`src/rtl/alu_regfile_if.sv`:
```
// Operand/writeback bus between the ALU datapath and its register file.
// master = ALU/controller side, slave = register file side.
interface alu_regfile_if #(
    parameter int BITSIZE = 64,
    parameter int ADDRW   = 5,
    parameter int CNTW    = 8
);
    logic               rd_en;
    logic [ADDRW-1:0]   rd_addr1;
    logic [ADDRW-1:0]   rd_addr2;
    logic [BITSIZE-1:0] data1;
    logic [BITSIZE-1:0] data2;
    logic               rd_valid;
    logic               wr_en;
    logic [ADDRW-1:0]   wr_addr;
    logic [BITSIZE-1:0] aluout;
    logic               flagz;
    logic               zflag_q;
    logic [CNTW-1:0]    wr_count;

    modport master (
        output rd_en, rd_addr1, rd_addr2,
        output wr_en, wr_addr, aluout, flagz,
        input  data1, data2, rd_valid,
        input  zflag_q, wr_count
    );

    modport slave (
        input  rd_en, rd_addr1, rd_addr2,
        input  wr_en, wr_addr, aluout, flagz,
        output data1, data2, rd_valid,
        output zflag_q, wr_count
    );
endinterface

```
`src/rtl/alu_regfile.sv`:
```
// ALU operand register file: registered dual read with write-first
// bypass, r0 hardwired to zero, sticky zero flag and writeback counter.
module alu_regfile #(
    parameter int BITSIZE = 64,
    parameter int REGSIZE = 32,
    parameter int ADDRW   = 5,
    parameter int CNTW    = 8
) (
    input logic          clk,
    input logic          rst,
    alu_regfile_if.slave bus
);

    logic [BITSIZE-1:0] regs [REGSIZE];
    logic [BITSIZE-1:0] val1;
    logic [BITSIZE-1:0] val2;
    logic               wr_ok;

    function automatic logic in_range(input logic [ADDRW-1:0] a);
        return {{(32-ADDRW){1'b0}}, a} < 32'(REGSIZE);
    endfunction

    // Write is accepted only for a real, in-range, non-zero register.
    always_comb begin
        wr_ok = bus.wr_en && (bus.wr_addr != '0) && in_range(bus.wr_addr);
    end

    // Read port 1 value: zero for r0/out-of-range, else bypass, else array.
    always_comb begin
        val1 = '0;
        if (bus.rd_addr1 != '0 && in_range(bus.rd_addr1)) begin
            if (bus.wr_en && bus.wr_addr == bus.rd_addr1)
                val1 = bus.aluout;
            else
                val1 = regs[bus.rd_addr1];
        end
    end

    // Read port 2 value, resolved independently of port 1.
    always_comb begin
        val2 = '0;
        if (bus.rd_addr2 != '0 && in_range(bus.rd_addr2)) begin
            if (bus.wr_en && bus.wr_addr == bus.rd_addr2)
                val2 = bus.aluout;
            else
                val2 = regs[bus.rd_addr2];
        end
    end

    // Register array: clear on reset, capture ALU writeback.
    always_ff @(posedge clk) begin
        if (rst) begin
            for (int i = 0; i < REGSIZE; i++)
                regs[i] <= '0;
        end else if (wr_ok) begin
            regs[bus.wr_addr] <= bus.aluout;
        end
    end

    // Operand outputs: load on read, hold otherwise; valid pulses one cycle.
    always_ff @(posedge clk) begin
        if (rst) begin
            bus.data1    <= '0;
            bus.data2    <= '0;
            bus.rd_valid <= 1'b0;
        end else begin
            bus.rd_valid <= bus.rd_en;
            if (bus.rd_en) begin
                bus.data1 <= val1;
                bus.data2 <= val2;
            end
        end
    end

    // Zero flag follows every writeback strobe, including r0 compare-only ops.
    always_ff @(posedge clk) begin
        if (rst)
            bus.zflag_q <= 1'b0;
        else if (bus.wr_en)
            bus.zflag_q <= bus.flagz;
    end

    // Count accepted writes; wraps naturally at 2^CNTW.
    always_ff @(posedge clk) begin
        if (rst)
            bus.wr_count <= '0;
        else if (wr_ok)
            bus.wr_count <= bus.wr_count + CNTW'(1);
    end

endmodule

```
`src/flat_wrapper.sv`:
```
// flat-port wrapper written by rule: the top's interface ports become plain ports
module alu_regfile_flat 
#(
    parameter int BITSIZE = 64,
    parameter int REGSIZE = 32,
    parameter int ADDRW   = 5,
    parameter int CNTW    = 8
)
  (clk, rst, bus_rd_en, bus_rd_addr1, bus_rd_addr2, bus_wr_en, bus_wr_addr, bus_aluout, bus_flagz, bus_data1, bus_data2, bus_rd_valid, bus_zflag_q, bus_wr_count);
  alu_regfile_if #(.BITSIZE(BITSIZE), .ADDRW(ADDRW), .CNTW(CNTW)) bus_i ();
  input logic clk;
  input logic rst;
  input wire logic [$bits(bus_i.rd_en)-1:0] bus_rd_en;
  input wire logic [$bits(bus_i.rd_addr1)-1:0] bus_rd_addr1;
  input wire logic [$bits(bus_i.rd_addr2)-1:0] bus_rd_addr2;
  input wire logic [$bits(bus_i.wr_en)-1:0] bus_wr_en;
  input wire logic [$bits(bus_i.wr_addr)-1:0] bus_wr_addr;
  input wire logic [$bits(bus_i.aluout)-1:0] bus_aluout;
  input wire logic [$bits(bus_i.flagz)-1:0] bus_flagz;
  output wire logic [$bits(bus_i.data1)-1:0] bus_data1;
  output wire logic [$bits(bus_i.data2)-1:0] bus_data2;
  output wire logic [$bits(bus_i.rd_valid)-1:0] bus_rd_valid;
  output wire logic [$bits(bus_i.zflag_q)-1:0] bus_zflag_q;
  output wire logic [$bits(bus_i.wr_count)-1:0] bus_wr_count;
  assign bus_i.rd_en = bus_rd_en;
  assign bus_i.rd_addr1 = bus_rd_addr1;
  assign bus_i.rd_addr2 = bus_rd_addr2;
  assign bus_i.wr_en = bus_wr_en;
  assign bus_i.wr_addr = bus_wr_addr;
  assign bus_i.aluout = bus_aluout;
  assign bus_i.flagz = bus_flagz;
  assign bus_data1 = bus_i.data1;
  assign bus_data2 = bus_i.data2;
  assign bus_rd_valid = bus_i.rd_valid;
  assign bus_zflag_q = bus_i.zflag_q;
  assign bus_wr_count = bus_i.wr_count;
  alu_regfile #(.BITSIZE(BITSIZE), .REGSIZE(REGSIZE), .ADDRW(ADDRW), .CNTW(CNTW)) u_core (.clk(clk), .rst(rst), .bus(bus_i));
endmodule
```
`config.mk`:
```
export PLATFORM = asap7
export DESIGN_NAME = alu_regfile_flat
export DESIGN_NICKNAME = d
export VERILOG_FILES = /design/src/rtl/alu_regfile_if.sv /design/src/rtl/alu_regfile.sv /design/src/flat_wrapper.sv
export SDC_FILE = /design/constraint.sdc
export NUM_CORES = 2
export LEC_CHECK = 0
export BUFFER_PORTS_ARGS = -buffer_cell BUFx2_ASAP7_75t_R
export CAP_MARGIN = 25
export CELL_PAD_IN_SITES_DETAIL_PLACEMENT = 2
export CELL_PAD_IN_SITES_GLOBAL_PLACEMENT = 2
export CORE_ASPECT_RATIO = 0.9
export CORE_UTILIZATION = 35
export CORNER = TC
export DETAILED_ROUTE_END_ITERATION = 10
export PLACE_DENSITY_LB_ADDON = 0.1
export SLEW_MARGIN = 20
export SYNTH_ARGS = -nofsm -noshare
export SYNTH_HDL_FRONTEND = slang
export SYNTH_SLANG_ARGS = --single-unit
```
`constraint.sdc`:
```
# times in ps, capacitances in fF
create_clock -name clk -period 710 [get_ports clk]
set_input_delay 71 -clock clk [delete_from_list [all_inputs] [get_ports clk]]
set_output_delay 71 -clock clk [all_outputs]
set_load 1 [all_outputs]
```
* Word level (Yosys, flattened, before mapping)
Memory sizes are Yosys's and may differ from the RTL's. Index checks and enable logic that the tools add are counted. Widths: inputs -> output; s select.
Storage, ports and cells: flip-flop bits (word level) 138, bits in writable memories 2048, bits of input ports 84, output and inout bits 138, logic and storage cells 28, memories 1
Memory list:
- u_core.regs | depth 32, width 64, rd ports 2, clocked after memory_dff 0, write ports 32, line alu_regfile.sv:14 | logic [BITSIZE-1:0] regs [REGSIZE];
Cells by class: $add $sub $neg 1, equal/unequal tests 2, muxes and demuxes 12, reduce and logical (&&, ||, !) cells 7
Operator list (number):
- $mux 64 | 5
- $reduce_or 64->1 | 1
- $reduce_bool 5->1 | 3
- $eq 5x5->1 | 2
- $add 8x1->8 const B | 1
- $mux 1 | 6
- $mux 5 | 1
- $logic_and 1x1->1 | 3

* Logic depth before layout (Yosys ltp)
depth after elaboration 7, depth in mapped cells 10, mapped depth without buffers 6

* Worst setup path before layout
OpenSTA, ideal clock, no wires.
path type input -> register, start input port rst, end memory u_core.regs[3][62], setup time 18.0 ps, data arrival time 317.9 ps, data required time 692.0 ps, path slack 374.1 ps, stages 10, buffers on the path 4, path through BUFx2 -> INVx2 -> AND4x1 -> BUFx3 -> INVx1 -> OR4x1 -> BUFx3 -> BUFx2 -> OAI21x1 -> OA21x2
RTL lines:
- from (decl) | line flat_wrapper.sv:12 | input logic rst;
- to (decl) | line alu_regfile.sv:14

* Final worst setup path
start input port bus_rd_addr1[1], end register u_core.bus.data1[5] (netlist name)
Between the ends: longest elaborated chain between the ends 4, elaborated cells between the ends (all ways) 6, those cells by class 1 x eq/ne; 2 x mux; 2 x reduce/logical; 1 x memory
RTL lines:
- from (decl) | line flat_wrapper.sv:14 | input wire logic [$bits(bus_i.rd_addr1)-1:0] bus_rd_addr1;
- branches (longest 3 deep; another with $mem_v2 32x64)
- $mux 64 (*) | line alu_regfile.sv:31 | if (bus.rd_addr1 != '0 && in_range(bus.rd_addr1)) begin
Mark *: on every way between the ends. A chain may end at the register's enable or synchronous reset.

==> flow_summary.html <==
<table>
<tr><th>Metric</th><th>Value</th></tr>
<tr><th colspan="2">Run status</th></tr>
<tr><td>Result of the run</td><td>complete, but fails checks</td></tr>
<tr><td>Violations in the final reports</td><td>slew limit</td></tr>
<tr><th colspan="2">Placed design</th></tr>
<tr><td>Final weighted congestion in routability-driven placement</td><td>0.5781</td></tr>
<tr><td>Cell area after placement</td><td>0.001829 mm2</td></tr>
<tr><td>Count of port buffers added during placement</td><td>221</td></tr>
<tr><td>Post-DP HPWL</td><td>46,480 um</td></tr>
<tr><th colspan="2">Floorplan</th></tr>
<tr><td>Starting Density</td><td>35.11%</td></tr>
<tr><td>Horizontal extent of the die</td><td>78.99 um</td></tr>
<tr><td>Core Region</td><td>0.005319 mm2</td></tr>
<tr><td>Num ports</td><td>222</td></tr>
<tr><td>Area enclosed by the die boundary</td><td>0.005632 mm2</td></tr>
<tr><td>Row count</td><td>256</td></tr>
<tr><td>Vertical extent of the die</td><td>71.30 um</td></tr>
<tr><th colspan="2">STA</th></tr>
<tr><td>Post-route clock period utilization</td><td>75.30%</td></tr>
<tr><td>Headroom to the max-slew limit</td><td>-5.718%</td></tr>
<tr><td>Transition time at the pin with the least slew margin</td><td>338.3 ps</td></tr>
<tr><td>Max Clk Rate</td><td>1870 MHz</td></tr>
<tr><td>Hold Violations, Final</td><td>0</td></tr>
<tr><td>Setup TNS Final</td><td>0 ps</td></tr>
<tr><td>Number of slew-limit violations in the final report</td><td>24</td></tr>
<tr><td>Clock Skew</td><td>10.54 ps</td></tr>
<tr><td>Setup violation total in the final timing report</td><td>0</td></tr>
<tr><td>Shortest clock period the worst path allows after layout</td><td>534.7 ps</td></tr>
<tr><td>Setup repair after global routing missed its margin</td><td>false</td></tr>
<tr><th colspan="2">Final layout</th></tr>
<tr><td>Layout Utilization</td><td>36.17%</td></tr>
<tr><td>Area added between synthesis and finish</td><td>3.031%</td></tr>
<tr><td>Share of cells above drive strength 1</td><td>40.05%</td></tr>
<tr><td>Antenna Diode Count</td><td>0</td></tr>
<tr><td>Non-Filler Cell Area, Final</td><td>0.001924 mm2</td></tr>
<tr><td>Net total in the final layout</td><td>14,430</td></tr>
<tr><td>Leading cell types in the layout, fill and taps excluded</td><td>2,733 x OA21x2, 2,122 x DFFHQNx1, 2,000 x OAI21x1, 1,605 x NAND2x1, 1,538 x OA211x2</td></tr>
<tr><td>Most common library cell in the layout ignoring fill and taps</td><td>OA21x2</td></tr>
<tr><th colspan="2">Worst hold path</th></tr>
<tr><td>Worst hold-check path type</td><td>in2reg</td></tr>
<tr><th colspan="2">Global routing</th></tr>
<tr><td>First-pass GRT wire length</td><td>100,900 um</td></tr>
<tr><td>Gr ovfl total</td><td>0</td></tr>
<tr><td>Vias in the first global route</td><td>134,500</td></tr>
<tr><td>Largest net degree at the start of global routing</td><td>135</td></tr>
<tr><td>Total Routing Usage GR</td><td>15.33%</td></tr>
<tr><th colspan="2">Synthesis</th></tr>
<tr><td>Post-synthesis instance area</td><td>0.001867 mm2</td></tr>
<tr><td>Gate Count Post-Synth</td><td>15,130</td></tr>
<tr><td>Top cells by area in the synthesized netlist</td><td>DFFHQNx1 33%, OA21x2 15%, OAI21x1 12%</td></tr>
<tr><td>Top_reg_cell synth</td><td>DFFHQNx1</td></tr>
<tr><td>Nets in the synthesized netlist</td><td>15,220</td></tr>
<tr><td>Sequential share of the synthesized area</td><td>33.14%</td></tr>
<tr><td>Share of the synthesized area in the top cell type</td><td>33.14%</td></tr>
<tr><td>Post-synth ARST share</td><td>0%</td></tr>
<tr><td>Post-synthesis area per instance</td><td>0.1234 um2</td></tr>
<tr><td>Dominant cell type by area after synthesis</td><td>DFFHQNx1</td></tr>
<tr><td>Number of warnings printed during yosys synthesis</td><td>1</td></tr>
<tr><td>Number of different library cells in the post-synthesis netlist</td><td>34</td></tr>
<tr><td>Number of flip-flops and latches in the synthesized netlist</td><td>2,122</td></tr>
<tr><th colspan="2">Flow run</th></tr>
<tr><td>Number of maximum-capacitance violations</td><td>0</td></tr>
<tr><th colspan="2">Worst setup path</th></tr>
<tr><td>Critical path start-end classification</td><td>in2reg</td></tr>
<tr><td>Top fanout value on the critical path</td><td>64</td></tr>
<tr><td>Required time reported for the critical path endpoint</td><td>820 ps</td></tr>
<tr><td>Arrival time worst endpoint</td><td>644 ps</td></tr>
<tr><td>Capturing element type of the critical path</td><td>flop</td></tr>
<tr><td>Kind of start point of the critical path</td><td>primary input</td></tr>
<tr><th colspan="2">Clocking</th></tr>
<tr><td>Clk slew on worst S/H paths</td><td>16 ps</td></tr>
<tr><td>Total clock sinks</td><td>2,122</td></tr>
<tr><td>Post-cts sizing count</td><td>0</td></tr>
<tr><td>CTS tree</td><td>done</td></tr>
<tr><td>Worst-case clock buffer depth</td><td>4</td></tr>
<tr><td>CTS Hold Bufs</td><td>82</td></tr>
<tr><td>Total number of H-tree levels</td><td>4</td></tr>
<tr><td>Inserted Clock Buffers</td><td>140</td></tr>
<tr><td>Worst skew pair latency</td><td>129 ps</td></tr>
<tr><td>Root Buffer Master</td><td>BUFx16f</td></tr>
<tr><td>Post-CTS setup buffers</td><td>0</td></tr>
<tr><th colspan="2">Detailed routing</th></tr>
<tr><td>Final Routed Wirelength</td><td>75,480 um</td></tr>
<tr><td>Routed wire per std cell</td><td>4.919 um</td></tr>
<tr><td>Ratio of routed vias to standard cells</td><td>10.07</td></tr>
<tr><td>Number of optimization iterations in the first detailed-route pass</td><td>6</td></tr>
<tr><td>Number of DRC markers in iteration 0</td><td>3,008</td></tr>
<tr><td>Overall via count from detail_route</td><td>154,500</td></tr>
<tr><td>Detailed-route DRC error count</td><td>0</td></tr>
<tr><td>Number of nets with antenna violations after routing</td><td>0</td></tr>
<tr><th colspan="2">Power and ir drop</th></tr>
<tr><td>Leakage component of the power</td><td>1998 nW</td></tr>
<tr><td>Peak supply drop</td><td>2.005 mV</td></tr>
<tr><td>PwrDens</td><td>4540 mW/mm2</td></tr>
</table>
[critical path: stages]
cell and delay [ps]:
BUFx8 38, INVx8 61, BUFx10 53, OA211x2 113
AOI211x1 25, OA33x2 46, AO21x1 24, OA31x2 27
[registers in the layout (all words and copies together), names as in the netlist]
signal,flops
u_core.bus.zflag_q,1
u_core.bus.wr_count,8
u_core.bus.data2,64
u_core.bus.data1,64
u_core.regs,1984
u_core.bus.rd_valid,1
[power by group]
| part | switching (W) | internal [W] |
|---|---|---|
| clock | 0.00144 | 0.00235 |
| combinational | 0.000743 | 0.000503 |
| sequential | 0.0000651 | 0.00364 |
| total | 0.00224 | 0.00649 |
[per-stage QoR]
stage	hold WS, ps	instances	total power [W]	setup slack (ps)
2_1_floorplan	64.68	15130	0.004763	374.1
3_3_place_gp	66.81	14970	0.005011	160.2
3_5_place_dp	67.43	14990	0.005024	152.2
4_1_cts	0.01049	15310	0.008724	306.6
5_1_grt	7.252	15350	0.008893	206.7
6_report	23.11	15350	0.008734	175.3
[cells in the mapped netlist, types with 64 or more instances]
cell type	instances
NAND2x1	1605
INVx1	1129
AOI211x1	78
BUFx2	1522
NOR2x1	334
OR2x2	118
AO21x1	641
BUFx3	139
AO221x1	98
AND3x1	206
OR3x1	234
OA21x2	2733
OAI21x1	2000
DFFHQNx1	2122
OA211x2	1538
AND2x2	182
OR5x1	64
OR4x1	127
[routing by layer]
layer	global-route usage, %	up-vias	wire length [um]
M1	-	51300	-
M2	35.84	93740	30010
M3	32.68	8631	37440
M4	2.895	841	5951
M5	2.572	32	1964
M6	0.2175	0	117
M7	0	-	0
[final cells by class]
| cell class | instances | area (um2) |
|---|---|---|
| Fill cell | 29550 | 3395 |
| Multi-Input combinational cell | 10140 | 1061 |
| Clock inverter | 17 | 1.954 |
| Sequential cell | 2122 | 618.8 |
| Timing Repair Buffer | 809 | 90.94 |
| Inverter | 1134 | 50.27 |
| Tap cell | 899 | 26.21 |
| Clock buffer | 226 | 75.03 |
[final timing paths]
kind	endpoint	slack (ps)	cells past startpoint	start
worst min-delay path	u_core.bus.data1[9]	23	4	bus_rd_en
worst max register to register	u_core.bus.data1[60]	445	6	u_core.regs[16][60]
worst min register to register	u_core.regs[12][18]	67	2	u_core.regs[12][18]
worst max-delay path	u_core.bus.data1[5]	175	8	bus_rd_addr1[1]
[cells by family (layout without fill, tap and decap cells)]
kind of cell / after synthesis / in the layout / synth area share, %
AOI/OAI and AO/OA: 7243 / 7243 / 42.96
and+or+nand+nor: 2882 / 2882 / 13.73
buffers and inverters: 2873 / 2186 / 10.06
DFF: 2122 / 2122 / 33.14
xor gates and xnor gates: 13 / 13 / 0.1116
Power figures use the tool's default switching activity.
